**src/rtl/bram_write_pkg.sv**
```systemverilog
// Shared definitions for BRAM read/write style blocks.
// FSM state encoding common to both directions.
package bram_write_pkg;

  typedef enum logic [1:0] {
    FSM_IDLE  = 2'd0,
    FSM_WRITE = 2'd1,
    FSM_DONE  = 2'd2
  } fsm_state_t;

endpackage

```
**src/rtl/bram_write_fifo.sv**
```systemverilog
// Small circular FIFO buffering upstream words ahead of the BRAM port.
// Head word is visible combinationally on o_data.
module bram_write_fifo #(
  parameter int DATA_WIDTH    = 8,
  parameter int NUM_SLOTS     = 4,
  parameter int LOG_NUM_SLOTS = 2
) (
  input  logic                  clk,
  input  logic                  rst,
  input  logic                  i_push,
  input  logic [DATA_WIDTH-1:0] i_data,
  input  logic                  i_pop,
  output logic [DATA_WIDTH-1:0] o_data,
  output logic                  o_full,
  output logic                  o_almost_full,
  output logic                  o_empty
);

  localparam int CW = LOG_NUM_SLOTS + 1;
  localparam logic [LOG_NUM_SLOTS-1:0] LAST = LOG_NUM_SLOTS'(NUM_SLOTS - 1);

  logic [DATA_WIDTH-1:0]    r_mem [NUM_SLOTS];
  logic [LOG_NUM_SLOTS-1:0] r_wr_ptr;
  logic [LOG_NUM_SLOTS-1:0] r_rd_ptr;
  logic [CW-1:0]            r_count;
  logic                     w_push;
  logic                     w_pop;

  assign o_full        = (r_count == CW'(NUM_SLOTS));
  assign o_almost_full = (r_count >= CW'(NUM_SLOTS - 1));
  assign o_empty       = (r_count == '0);
  assign o_data        = r_mem[r_rd_ptr];
  assign w_push        = i_push & ~o_full;
  assign w_pop         = i_pop & ~o_empty;

  always_ff @(posedge clk) begin
    if (w_push) r_mem[r_wr_ptr] <= i_data;
  end

  always_ff @(posedge clk) begin
    if (!rst) begin
      r_wr_ptr <= '0;
      r_rd_ptr <= '0;
      r_count  <= '0;
    end else begin
      if (w_push)
        r_wr_ptr <= (r_wr_ptr == LAST) ? '0 : r_wr_ptr + 1'b1;
      if (w_pop)
        r_rd_ptr <= (r_rd_ptr == LAST) ? '0 : r_rd_ptr + 1'b1;
      if (w_push && !w_pop)
        r_count <= r_count + 1'b1;
      else if (!w_push && w_pop)
        r_count <= r_count - 1'b1;
    end
  end

endmodule

```
**src/rtl/bram_write.sv**
```systemverilog
// Streams upstream words into a BRAM at sequential addresses,
// repeating over a configured number of iterations.
module bram_write
  import bram_write_pkg::*;
#(
  parameter int DATA_WIDTH              = 8,
  parameter int LOG_MAX_ITERS           = 16,
  parameter int LOG_MAX_WRITES_PER_ITER = 16,
  parameter int LOG_MAX_ADDRESS         = 16,
  parameter int NUM_SLOTS               = 4,
  parameter int LOG_NUM_SLOTS           = 2,
  parameter     TYPE                    = "unspecified"
) (
  input  logic                               clk,
  input  logic                               rst,
  input  logic                               configure,
  input  logic [LOG_MAX_ITERS-1:0]           num_iters,
  input  logic [LOG_MAX_WRITES_PER_ITER-1:0] num_writes_per_iter,
  input  logic [LOG_MAX_ADDRESS-1:0]         base_address,
  input  logic                               valid_in,
  input  logic [DATA_WIDTH-1:0]              data_in,
  output logic                               avail_out,
  output logic [LOG_MAX_ADDRESS-1:0]         address_out,
  output logic                               write_out,
  output logic [DATA_WIDTH-1:0]              data_out,
  output logic                               done
);

  localparam int IW = LOG_MAX_ITERS;
  localparam int WW = LOG_MAX_WRITES_PER_ITER;
  localparam int AW = LOG_MAX_ADDRESS;

  fsm_state_t          r_state;
  fsm_state_t          w_next_state;
  logic [IW-1:0]       r_iters_left;
  logic [WW-1:0]       r_writes_left;
  logic [WW-1:0]       r_writes_cfg;
  logic [AW-1:0]       r_base;
  logic [AW-1:0]       r_addr;
  logic                w_full;
  logic                w_almost_full;
  logic                w_empty;
  logic                w_push;
  logic                w_pop;
  logic                w_wr;
  logic                w_last;
  logic                w_degen;
  logic [DATA_WIDTH-1:0] w_head;

  assign w_degen   = (num_iters == '0) | (num_writes_per_iter == '0);
  assign w_last    = (r_writes_left == WW'(1)) & (r_iters_left == IW'(1));
  assign avail_out = (r_state == FSM_WRITE) & ~w_almost_full;
  assign w_push    = valid_in & avail_out;
  assign w_wr      = (r_state == FSM_WRITE) & ~w_empty & ~configure;
  assign w_pop     = w_wr | ((r_state == FSM_DONE) & ~w_empty);

  bram_write_fifo #(
    .DATA_WIDTH    (DATA_WIDTH),
    .NUM_SLOTS     (NUM_SLOTS),
    .LOG_NUM_SLOTS (LOG_NUM_SLOTS)
  ) fifo_out (
    .clk           (clk),
    .rst           (rst),
    .i_push        (w_push),
    .i_data        (data_in),
    .i_pop         (w_pop),
    .o_data        (w_head),
    .o_full        (w_full),
    .o_almost_full (w_almost_full),
    .o_empty       (w_empty)
  );

  always_comb begin
    w_next_state = r_state;
    if (configure)
      w_next_state = w_degen ? FSM_DONE : FSM_WRITE;
    else if (w_wr && w_last)
      w_next_state = FSM_DONE;
  end

  always_ff @(posedge clk) begin
    if (!rst) r_state <= FSM_IDLE;
    else      r_state <= w_next_state;
  end

  always_ff @(posedge clk) begin
    if (!rst) begin
      r_iters_left  <= '0;
      r_writes_left <= '0;
      r_writes_cfg  <= '0;
      r_base        <= '0;
      r_addr        <= '0;
      write_out     <= 1'b0;
      address_out   <= '0;
      data_out      <= '0;
      done          <= 1'b0;
    end else begin
      write_out <= w_wr;
      done      <= (w_next_state == FSM_DONE);
      if (configure) begin
        r_iters_left  <= num_iters;
        r_writes_left <= num_writes_per_iter;
        r_writes_cfg  <= num_writes_per_iter;
        r_base        <= base_address;
        r_addr        <= base_address;
      end else if (w_wr) begin
        address_out <= r_addr;
        data_out    <= w_head;
        if (r_writes_left != WW'(1)) begin
          r_writes_left <= r_writes_left - 1'b1;
          r_addr        <= r_addr + 1'b1;
        end else if (r_iters_left != IW'(1)) begin
          r_iters_left  <= r_iters_left - 1'b1;
          r_writes_left <= r_writes_cfg;
          r_addr        <= r_base;
        end
      end
    end
  end

`ifdef DEBUG
  always_ff @(posedge clk) begin
    if (rst && configure)
      $display("[%s] configure iters=%0d writes=%0d base=%h",
               TYPE, num_iters, num_writes_per_iter, base_address);
    if (rst && w_wr)
      $display("[%s] write addr=%h data=%h", TYPE, r_addr, w_head);
    if (rst && w_pop && !w_wr)
      $display("[%s] discard data=%h", TYPE, w_head);
  end
`endif

endmodule

```
**config.mk**
```make
export PLATFORM = asap7
export DESIGN_NAME = bram_write
export DESIGN_NICKNAME = d
export VERILOG_FILES = /design/src/rtl/bram_write_pkg.sv /design/src/rtl/bram_write_fifo.sv /design/src/rtl/bram_write.sv
export SDC_FILE = /design/constraint.sdc
export NUM_CORES = 1
export LEC_CHECK = 0
export ABC_AREA = 1
export ABC_CLOCK_PERIOD_IN_PS = 470
export BUFFER_PORTS_ARGS = -buffer_cell BUFx2_ASAP7_75t_R
export CORE_MARGIN = 1.2
export CORE_UTILIZATION = 30
export CORNER = TC
export CTS_BUF_LIST = BUFx8_ASAP7_75t_R
export DETAILED_ROUTE_END_ITERATION = 8
export PLACE_DENSITY = 0.54
export SLEW_MARGIN = 15
export SYNTH_ARGS = -nofsm -noshare
export SYNTH_HDL_FRONTEND = slang
export SYNTH_SLANG_ARGS = --single-unit
```
**constraint.sdc**
```tcl
# times in ps, capacitances in fF
create_clock -name clk -period 470 [get_ports clk]
set_clock_uncertainty 5 [all_clocks]
set_input_delay 23.5 -clock clk [delete_from_list [all_inputs] [get_ports clk]]
set_output_delay 23.5 -clock clk [all_outputs]
set_load 2 [all_outputs]
```
Word level (Yosys, flattened, before mapping)
Memory sizes are Yosys's and may differ from the RTL's. A register that Yosys moved wholly into a read port is not among the register bits.
Cells that the tools add are included.
- add/subtract/negate cells: 7
- $lt $le $gt $ge: 1
- eq/ne operators: 11
- mux-type cells: 21
- bitwise logic cells: 14
- reduce and logical (&&, ||, !) cells: 16
- operators by type and width (operator ; count):
    $mux W16 ; 12
    $eq A16 B1 Y1 const B ; 2
    $logic_not A16 Y1 ; 2
    $ne A16 B1 Y1 const B ; 2
    $sub A16 B1 Y16 const B ; 2
    $add A16 B1 Y16 const B ; 1
    $mux W2 ; 5
    $and A1 B1 Y1 ; 8
    $eq A2 B2 Y1 const B ; 4
    $mux W3 ; 2
    $reduce_bool A2 Y1 ; 3
    $add A2 B1 Y2 const B ; 2
    $not A1 Y1 ; 4
    $reduce_and A2 Y1 ; 2
    $add A3 B1 Y3 const B ; 1
    $eq A3 B3 Y1 const B ; 1
    $ge A3 B2 Y1 const B ; 1
    $logic_and A1 B1 Y1 ; 3
    $logic_not A1 Y1 ; 3
    $logic_not A3 Y1 ; 1
    $reduce_and A3 Y1 ; 1
    $reduce_bool A3 Y1 ; 1
    $sub A3 B1 Y3 const B ; 1
    $eq A2 B1 Y1 const B ; 1
    3 further kinds ; 5
- flip-flop bits (word level): 107
- bits in writable memories: 32
- logic and storage cells: 83
- memories: 1
- memory list (memory ; words ; width ; rd ports ; clocked after Yosys merged registers in ; write ports ; RTL line ; text):
    fifo_out.r_mem ; 4 ; 8 ; 1 ; 1 ; 1 ; bram_write_fifo.sv:22 ; logic [DATA_WIDTH-1:0] r_mem [NUM_SLOTS];

Depth between registers and ports, before layout
Gate-level depths: netlist of the first run.
- depth in word-level cells: 9
- depth in mapped cells: 11
- mapped depth without buffers: 9

Hierarchy
Synthesis of the first run repeated with hierarchy kept, for this count alone.
- cell total of the unflattened synthesis: 998
- area total of the unflattened synthesis: 123.872 sq um
- by module, submodules not included (module ; times used ; cells an instance ; area an instance (sq um) ; seq. area each (sq um)):
    bram_write ; 1 ; 790 ; 95.776 ; 31.493
    bram_write_fifo ; 1 ; 208 ; 28.096 ; 11.956

Worst setup path before layout of the first run
Ideal clock, no wire load.
- path kind: flip-flop to flip-flop
- from: register r_writes_left[9]
- to: register r_addr[7]
- setup time: 20.8 ps
- arrival time: 259.3 ps
- required time: 444.2 ps
- path slack: 184.9 ps
- cell stages (with the launch flop): 11
- path buffers: 2
- cell sequence: DFFHQNx1 NAND2x2 NOR2x2 NAND2x2 INVx2 NAND2x2 OAI21x1 BUFx6f BUFx6f AO21x1 AOI21x1
- longest elaborated chain between the ends: 4
- elaborated cells on any way between the ends: 6
- those cells by class: eq/ne: 1; mux: 3; reduce/logical: 2
- ends and longest elaborated chain (item ; RTL line ; text):
    from (decl) ; bram_write.sv:36 ; logic [WW-1:0] r_writes_left;
    from (signal assigned) ; bram_write.sv:102 ; r_writes_left <= num_writes_per_iter;
    from (signal assigned) ; bram_write.sv:110 ; r_writes_left <= r_writes_left - 1'b1;
    from (signal assigned) ; bram_write.sv:114 ; r_writes_left <= r_writes_cfg;
    $ne A16 B1 Y1 * ; bram_write.sv:109 ; if (r_writes_left != WW'(1)) begin
    $mux W16 ; bram_write.sv:109 ;
    $mux W16 ; bram_write.sv:106 ; end else if (w_wr) begin
    $mux W16 ; bram_write.sv:100 ; if (configure) begin
    to (signal assigned) ; bram_write.sv:105 ; r_addr <= base_address;
    to (signal assigned) ; bram_write.sv:111 ; r_addr <= r_addr + 1'b1;
    to (signal assigned) ; bram_write.sv:115 ; r_addr <= r_base;
    to (decl) ; bram_write.sv:39 ; logic [AW-1:0] r_addr;
Mark *: on every way between the ends. The rest lies on a longest branch, timed or not. The select of a mux whose other input is x is not followed.
A chain may end at the register's enable or synchronous reset.

Final worst setup path of the first run
- from: register r_writes_left[9]
- to: register r_writes_left[6]
- longest elaborated chain between the ends: 4
- elaborated cells on any way between the ends: 6
- those cells by class: eq/ne: 1; mux: 3; reduce/logical: 2
- ends and longest elaborated chain (item ; RTL line):
    $ne A16 B1 Y1 * ; bram_write.sv:109
    $mux W16 ; bram_write.sv:109
    $mux W16 ; bram_write.sv:106
    $mux W16 ; bram_write.sv:100
Marked as above.

==> results of run 1 <==
report_power, final:
| group | internal (uW) | switching (uW) | total, uW |
|---|---|---|---|
| sequential | 420 | 30.4 | 450 |
| clock | 149 | 169 | 318 |
| combinational | 114 | 125 | 240 |
layout by cell type, fill, tap and decap left out, types with 4 or more instances in the layout:
cell type,synthesis,final
NAND2x2,9,9
AND3x1,18,18
INVx1,84,83
AND2x2,51,51
BUFx8,0,18
NOR2x1,105,105
NAND2x1,116,116
NOR2x2,4,4
AO21x1,70,70
OAI22x1,4,4
OAI21x1,41,41
OR3x1,11,11
NAND3x1,12,12
AO32x1,8,8
INVx2,6,8
INVx6,0,5
AOI21x1,82,82
OR4x1,8,8
AO22x1,5,5
DFFHQNx1,147,147
BUFx2,37,147
OR2x2,13,13
BUFx3,8,9
NOR3x1,4,4
XOR2x2,18,18
OA21x2,103,103
path summary, 6_finish.rpt:
path                           from               end  slack, ps  cells past startpoint
max                r_writes_left[9]  r_writes_left[6]         90                     10
min          num_writes_per_iter[2]   r_writes_cfg[2]          3                      4
max reg2reg        r_writes_left[9]  r_writes_left[6]         90                     10
min reg2reg               r_addr[5]    address_out[5]         58                      1
per-stage QoR:
stage	hold slack, ps	total power (uW)
6_report	3.05	1010
5_1_grt	0.714	1040
4_1_cts	0.00321	1020
3_5_place_dp	49.4	696
3_3_place_gp	49.5	696
2_1_floorplan	26.7	666
worst min-delay path: stages:
cell	delay, ps
BUFx2	15
BUFx2	19
NAND2x1	16
AOI21x1	13
metal layers:
layer	global-route usage, %	vias to the layer above	share of wire, %
M7	0	-	0
M6	0	0	0
M5	1.83	0	2.8
M4	1.48	78	4.1
M3	12.3	226	49
M2	14.4	4551	44
M1	-	3475	-
sequential cells by signal, indices dropped and copies added, names as in the netlist:
signal and flops:
fifo_out.r_wr_ptr 2, write_out 1, fifo_out.r_count 3, fifo_out.r_rd_ptr 2, fifo_out.r_mem 32, r_addr 16
data_out 8, address_out 16, r_iters_left 16, r_writes_left 16, r_state 2, r_base 16
r_writes_cfg 16, done 1
final cells by class:
type,instances,area (sq um),share of cell area [%]
well taps,148,4.32,3.12
clock buffers,18,3.15,2.27
clock inverters,14,2.13,1.54
inverters,91,4.11,2.97
multi-input cells,692,70.1,50.6
repair buffers,158,11.8,8.52
flip-flops and latches,147,42.9,30.9
cells by family (layout without fill, tap and decap cells):
kind of cell,after synthesis,in the layout,synth area share [%]
buffers and inverters,146,281,7.27
flip-flops,147,147,35.2
XOR/XNOR,21,21,2.76
AND/OR/NAND/NOR,355,355,27.3
AO/OA/AOI/OAI,316,316,27.5
==> summary.md, run 1 <==
| Metric | Value |
|---|---|
| Worst Setup Start Kind | register |
| Core Area | 401 sq um |
| Largest delay share family, worst path | simple AND/OR/NAND/NOR gates |
| I/O Buffers | 86 |
| DR vias | 8330 |
| CTS tree | built |
| DP HPWL | 1810 um |
| Synth warn | 1 |
| Vias per cell | between 6 and 7 |
| Clock Latency Late Sink | roughly 66 ps |
| F_max | between 2 and 3 GHz |
| Status | finished clean |
| Sequential fraction of the synthesis area | 35.2% |
| Synth cell count leaders | 147 x DFFHQNx1, 116 x NAND2x1, 105 x NOR2x1 |
| Share of cells above drive strength 1 | ~36% |
| N_diodes | 0 |
| Worst slew pin tran | 183 ps |
| H-Tree Depth | 4 |
| Avg WL per Cell | 2.01 um |
| Rel. slew slack | a little over two fifths |
| Clock root cell | BUFx8 |
| Post-detailed-route count of antenna-violating nets | 0 |
| Post-Route WL | about 2600 um |
| Crit path buf inv count | 3 |
| # hold bufs at CTS | 60 |
| Design area | 139 sq um |
| CP endpoint kind | register |
| Post-synth top area share | a little over a third |
| Setup Fix Bufs, Post-CTS | 0 |
| Synth top area cells | DFFHQNx1 35%, OA21x2 8.6%, NAND2x1 8.3%, AOI21x1 7.8%, NOR2x1 7.5% |
| Post-CTS sizing | 0 |
| Syn Area/Cell | 0.124 sq um |
| Area Overhead vs Synth | 13.7% |
| Total congestion overflow | 0 |
| Global-route wire length before repair | 4010 um |
| PD cells | roughly 7300 nW/um^2 |
| Max cap viols | 0 |
| Full die area | 509 sq um |
| Tmin final | roughly 380 ps |
| M3 wire len | about 1300 um |
| Most used DFF post-synth | DFFHQNx1 |
| Final std cells w/o fill | 1268 |
| Endpoints failing hold | 0 |
| Peak supply drop | approximately 2900 uV |
| Cell count after synthesis | between 900 and 1000 |
| Final core utilization | 34.5% |
| Inst Count DP | 1174 |
| Mapped cell area | 122 sq um |
| Final Net Count | 1167 |
| Static leakage power | 0.117 uW |
| Num rows | 74 |
| Num CTS Buffers | 17 |
| M4 wire len | 105 um |
| Number of global-route vias before repair | 7904 |
| GPL Wtd Cong | 0.535 |
| Clock transition at the registers of the reported paths | 19 ps |
| Crit path cell chain | NAND2x2 > NOR2x2 > NAND2x2 > INVx2 > NAND2x2 > OAI21x1 > BUFx6f > INVx3 > OAI21x1 > AOI21x1 |
| Setup violations, final | 0 |
| Most used cell, CP | NAND2x2 |
| Cell with the most instances after synthesis | DFFHQNx1 |
| Min-Delay Path Class | primary input to register |
| Crit path max-delay cell type | DFFHQNx1 |
| Die W | 22.6 um |
| DRC | 0 |
| GRT Util Overall | 6.18% |
| Die Y | 22.6 um |
| Crit Path Max Fanout | 56 |
| Largest net degree at the start of global routing | 57 |
| Dpl ws | 89.0 ps |
| Maximum clock path buffer count | 2 |
| Worst path max stage delay | 71 ps |
| Fillers | roughly 2000 |
| Post-synth top area cell | DFFHQNx1 |
| Num ports | 87 |
| Initial Utilization | 30.4% |
| Clock Sinks | roughly 150 |
| Post-DP Area | 129 sq um |
| Arr. time, crit path | 425 ps |
| Initial DRC count | ~130 |
| Syn nets | around 1000 |
| RSZ-0062 raised after global routing | false |
| Period Utilization, post-route | 80.9% |
| Critical Path RT | slightly above 500 ps |
| M2 Routed Length | 1120 um |
| Critical path type | register to register |
| PnR worst setup slack | approximately 90 ps |
| DRT Pass-1 Iters | 4 |
| Post-synthesis cell type count | 33 |
| Async SR Flop Fraction | 0% |
| Max-slew violations | 0 |
| Seq cells post-synth | 147 |
| Fin Setup TNS | 0 ps |
Power figures use the tool's default switching activity.
==> run 2, diff against run 1 <==
Settings changed: ABC_AREA 1 to 0, ABC_CLOCK_PERIOD_IN_PS 470 to 360.
Clock period 470 ps to 360 ps, I/O delays scaled along.
==> summary.md, run 2 <==
| Metric | Value |
|---|---|
| Status | finished clean |
| Critical Path RT | 406 ps (-108 ps) |
| Async SR Flop Fraction | 0% (unchanged) |
| WHS | 2.86 ps (-0.190 ps) |
| Global-route wire length before repair | 3960 um (-1.2%) |
| F_max | 2.93 GHz (+12%) |
| Largest register FFs | 32 (unchanged) |
| Static leakage power | 0.110 uW (-5.2%) |
| Syn Area/Cell | 0.124 sq um (about the same) |
| Cell count after synthesis | 900 (-8.6%) |
| Synth top area cells | DFFHQNx1 39%, OA211x2 9.4%, AO21x1 7.5%, OA21x2 4.8%, INVx1 4.6% |
| Tmin final | 341 ps (-39.4 ps) |
| Mapped cell area | 111 sq um (-8.7%) |
| Num ports | 87 (unchanged) |
| Design area | 126 sq um (-8.7%) |
| Setup Fix Bufs, Post-CTS | 0 (unchanged) |
| Synth warn | 1 (unchanged) |
| CP endpoint kind | register |
| Min-Delay Path Class | primary input to register |
| Post-Route WL | 2560 um (+0.27%) |
| DRT Pass-1 Iters | 4 (unchanged) |
| Post-CTS sizing | 0 (unchanged) |
| GPL Wtd Cong | 0.537 (+0.30%) |
| Share of cells above drive strength 1 | 41.3% (+5.4 points) |
| Clock Sinks | 147 (unchanged) |
| CTS tree | built |
| R2R Setup Slk | 19 ps (-71 ps) |
| DR vias | 8215 (-1.4%) |
| N_diodes | 0 (unchanged) |
| Num CTS Buffers | 17 (unchanged) |
| Setup violations, final | 0 (unchanged) |
| M2 Routed Length | 1190 um (+5.6%) |
| Inst Count DP | 1086 (-7.5%) |
| PD cells | 9920 nW/um^2 (+36%) |
| Initial Utilization | 30.7% (+0.35 points) |
| DRC | 0 (unchanged) |
| Initial DRC count | 229 (+82%) |
| Post-synth top area cell | DFFHQNx1 |
| Vias per cell | 7.08 (+7.7%) |
| Largest net degree at the start of global routing | 101 (+77%) |
| Die W | 21.7 um (-4.0%) |
| Commonest non-fill, non-tap cell in the layout | DFFHQNx1 |
| Critical path type | register to register |
| DP HPWL | 1760 um (-3.0%) |
| Avg WL per Cell | 2.20 um (+9.5%) |
| Rel. slew slack | 34.0% (-8.9 points) |
| Peak supply drop | 3120 uV (+7.6%) |
| Worst Setup Start Kind | register |
| Syn nets | 960 (-8.1%) |
| Endpoints failing hold | 0 (unchanged) |
| RSZ-0062 raised after global routing | false |
| Total congestion overflow | 0 (unchanged) |
| Largest register by flop count | fifo_out.r_mem |
| Sequential fraction of the synthesis area | 38.5% (+3.4 points) |
| Post-synthesis cell type count | 37 (+12%) |
| Period Utilization, post-route | 94.7% (+14 points) |
| Most used DFF post-synth | DFFHQNx1 |
| Maximum clock path buffer count | 2 (unchanged) |
| Max cap viols | 0 (unchanged) |
| Clock Latency Late Sink | 66 ps (about the same) |
| Post-DP Area | 119 sq um (-7.6%) |
| Max-slew violations | 0 (unchanged) |
| Final std cells w/o fill | 1161 (-8.4%) |
| Core Area | 362 sq um (-9.7%) |
| I/O Buffers | 86 (unchanged) |
| Crit Path Max Fanout | 13 (-77%) |
| # hold bufs at CTS | 42 (-30%) |
| Synth cell count leaders | 147 x DFFHQNx1, 116 x INVx1, 95 x AO21x1 |
| Fin Setup TNS | 0 ps (unchanged) |
| M3 wire len | 1160 um (-7.1%) |
| Max Used Layer | M5 |
| H-Tree Depth | 4 (unchanged) |
| Clock root cell | BUFx8 |
| M4 wire len | 148 um (+41%) |
| Post-synth top area share | 38.5% (+3.4 points) |
| Post-detailed-route count of antenna-violating nets | 0 (unchanged) |
| Final Net Count | 1069 (-8.4%) |
| Worst slew pin tran | 211 ps (+28.4 ps) |
| Number of global-route vias before repair | 7597 (-3.9%) |
| Clock transition at the registers of the reported paths | 18 ps (about the same) |
| Seq cells post-synth | 147 (unchanged) |
| GRT Util Overall | 6.68% (+0.50 points) |
| Cell with the most instances after synthesis | DFFHQNx1 |
| Most frequent cells in the layout | 147 x DFFHQNx1, 128 x BUFx2, 116 x INVx1 |
| Num rows | 70 (-5.4%) |
| Full die area | 469 sq um (-7.8%) |
| Arr. time, crit path | 387 ps (-38 ps) |
| Area Overhead vs Synth | 13.7% (about the same) |
| Die Y | 21.7 um (-4.0%) |
==> run 2: cell types whose count changed in the layout (fill, tap and decap cells not counted), sizes merged, moves of 10 or more <==
cell   before  now
AO21       72   95
OA21      103   52
OR3        11   25
NOR2      109   46
AOI21      82   15
AND3       19   33
OAI21      41   14
XOR2       18    4
NAND3      12    2
INV       102  129
AND4        2   17
OR2        13   31
NAND2     125   42
OA211       0   90
==> run 2: kinds of logic (layout without fill, tap and decap cells) <==
family                    after synthesis  in the layout  synth area share, %
AOI/OAI and AO/OA                     300            300                 29.1
DFF                                   147            147                 38.5
and+or+nand+nor                       263            263                 21.9
xor gates and xnor gates               12             12                 1.73
buffers and inverters                 178            299                 8.81
==> run 2: per-layer routing <==
metal | GRT usage (%) | up-vias
M2 | 16.6 | 4507
M1 | - | 3350
M4 | 2.16 | 66
M7 | 0 | -
M5 | 1.56 | 0
M6 | 0 | 0
M3 | 12.3 | 292
==> run 2: metrics by stage <==
step / worst slack (ps) / total power [uW] / utilization (%)
floorplan: 37.6 / 847 / -
global placement: 29.1 / 890 / 32.8
detailed placement: 25.6 / 890 / 32.8
CTS: 21.3 / 1260 / 34.9
global route: 8.05 / 1290 / 34.9
finish: 19.0 / 1250 / 34.9
==> run 2: report_power, final <==
| part | leakage, uW | internal [uW] | switching [uW] |
|---|---|---|---|
| Sequential | 0.0329 | 558 | 40.3 |
| Combinational | 0.0723 | 154 | 129 |
| Clock | 0.00525 | 176 | 197 |
==> run 2: path summary, 6_finish.rpt <==
| check | startpoint | to | cells past startpoint |
|---|---|---|---|
| max | r_writes_left[2] | r_writes_left[3] | 5 |
| min | num_iters[6] | r_iters_left[6] | 3 |
| max reg2reg | r_writes_left[2] | r_writes_left[3] | 5 |
| min reg2reg | r_state[1] | r_state[1] | 1 |
==> run 2: final cells by class <==
cell class | count | area (sq um)
well taps | 140 | 4.08
clock inverters | 14 | 1.30
inverters | 116 | 5.09
fillers | 1851 | 236
flip-flops and latches | 147 | 42.9
repair buffers | 152 | 11.5
multi-input cells | 575 | 58.6
clock buffers | 17 | 2.97
==> run 2: worst max-delay path: stages (launching register included) <==
cell and delay [ps]:
DFFHQNx1 66, AND4x1 54, AND5x1 65, AO21x1 70, OA211x2 47, OR2x2 19
==> run 3, diff against run 2 <==
Settings changed: ABC_CLOCK_PERIOD_IN_PS 360 to 400, RECOVER_POWER set to 100.
Clock period 360 ps to 400 ps, I/O delays scaled along.
==> summary.md, run 3 (synthesis results as in run 2) <==
| Metric | Value |
|---|---|
| H-Tree Depth | 4 (unchanged) |
| Vias per cell | 7.01 (-0.94%) |
| Design area | 126 sq um (-0.68%) |
| Num rows | 70 (unchanged) |
| Total power | 1140 uW (-9.5%) |
| Num CTS Buffers | 17 (unchanged) |
| Post-detailed-route count of antenna-violating nets | 0 (unchanged) |
| Critical path type | register to register |
| N_diodes | 0 (unchanged) |
| Peak supply drop | 2230 uV (-29%) |
| Min-Delay Path Class | primary input to register |
| Status | finished, violations left |
| Initial Utilization | 30.7% (unchanged) |
| Failing checks | slew limit |
| DRC | 0 (unchanged) |
| Setup Fix Bufs, Post-CTS | 0 (unchanged) |
| Most frequent cells in the layout | 147 x DFFHQNx1, 139 x BUFx2, 117 x INVx1 |
| Num ports | 87 (unchanged) |
| Setup violations, final | 0 (unchanged) |
| Post-DP Area | 119 sq um (-0.17%) |
| R2R Setup Slk | 20 ps (about the same) |
| Arr. time, crit path | 432 ps (+44 ps) |
| Post-Route WL | 2490 um (-2.6%) |
| DR vias | 8103 (-1.4%) |
| Core Area | 362 sq um (unchanged) |
| Total congestion overflow | 0 (unchanged) |
| Inst Count DP | 1081 (-0.46%) |
| Global-route wire length before repair | 3850 um (-2.7%) |
| Initial DRC count | 213 (-7.0%) |
| Max-slew violations | 102 (+102) |
| Rel. slew slack | -26.8% (-61 points) |
| Area Overhead vs Synth | 12.9% |
| CTS tree | built |
| Commonest non-fill, non-tap cell in the layout | DFFHQNx1 |
| Number of global-route vias before repair | 7488 (-1.4%) |
| Largest net degree at the start of global routing | 102 (+0.99%) |
| GPL Wtd Cong | 0.541 (+0.69%) |
| Final std cells w/o fill | 1156 (-0.43%) |
| Worst Setup Start Kind | register |
| CP endpoint kind | register |
| Clock Sinks | 147 (unchanged) |
| Maximum clock path buffer count | 2 (unchanged) |
| Clock root cell | BUFx8 |
| PD cells | 9040 nW/um^2 (-8.9%) |
| I/O Buffers | 86 (unchanged) |
| Critical Path RT | 452 ps (+46 ps) |
| Share of cells above drive strength 1 | 40.6% (-0.68 points) |
| GRT Util Overall | 6.47% (-0.21 points) |
| Tmin final | 380 ps (+38.9 ps) |
| RSZ-0062 raised after global routing | false |
| Largest register by flop count | fifo_out.r_mem |
| Full die area | 469 sq um (unchanged) |
| Clock Latency Late Sink | 66 ps (about the same) |
| Period Utilization, post-route | 95.0% (+0.24 points) |
| Die Y | 21.7 um (unchanged) |
| F_max | 2.63 GHz (-10%) |
| Fin Setup TNS | 0 ps (unchanged) |
| # hold bufs at CTS | 43 (+2.4%) |
| Clock transition at the registers of the reported paths | 17 ps (about the same) |
| Max cap viols | 0 (unchanged) |
| Final Net Count | 1063 (-0.56%) |
| Largest register FFs | 32 (unchanged) |
| Crit Path Max Fanout | 9 (-4) |
| Static leakage power | 0.109 uW (-1.4%) |
| Endpoints failing hold | 0 (unchanged) |
| Worst slew pin tran | 406 ps (+194 ps) |
| Avg WL per Cell | 2.16 um (-2.2%) |
| DP HPWL | 1700 um (-3.4%) |
| Die W | 21.7 um (unchanged) |
| Post-CTS sizing | 0 (unchanged) |
| DRT Pass-1 Iters | 4 (unchanged) |
-- run 3: changes by cell type in the layout (fill, tap and decap cells not counted), moves of 2 or more --
cell / before / now
BUFx2: 128 / 139
INVx2: 5 / 2
INVx4: 1 / 4
BUFx3: 22 / 6
INVx5: 2 / 0
-- run 3: layer usage --
layer	track usage [%]	routed length [um]	vias to the layer above
M7	0	0	-
M6	0	0	0
M5	1.71	66	0
M4	2.14	179	70
M3	12.2	1140	332
M2	15.5	1110	4362
M1	-	-	3339
-- run 3: per-stage QoR --
step                hold WS, ps  utilization [%]  setup WS (ps)
floorplan                  23.2                -           77.6
global placement           44.5             32.8           38.2
detailed placement         45.1             32.8           34.8
CTS                       0.372             34.8           34.4
global route              0.573             34.7           12.7
finish                     3.53             34.7           20.1
-- run 3: critical path, cell delays in order (launching register included) --
cell and delay (ps):
DFFHQNx1 68, AND4x1 53, AND4x1 38, AND5x2 56, AND4x1 73, AOI21x1 28
AO32x1 48
-- run 3: power breakdown --
part           total, uW  switching (uW)  internal (uW)
sequential           540            36.9            503
combinational        252             114            138
clock                344             177            167
total               1140             328            807
-- run 3: final cells by class --
class                      instances  area, sq um
clock inverter                    14         1.09
fill                            1797          237
tap                              140         4.08
inverter                         116         5.09
sequential                       147         42.9
multi-input combinational        575         58.5
timing repair buffer             146         10.8
clock buffer                      18         3.15
-- run 3: path summary, 6_finish.rpt --
kind                                  startpoint               to  depth (start not counted)
worst max register to register  r_writes_left[9]       r_state[0]                          6
worst min register to register        r_state[1]       r_state[1]                          1
worst max-delay path            r_writes_left[9]       r_state[0]                          6
worst min-delay path                num_iters[6]  r_iters_left[6]                          3
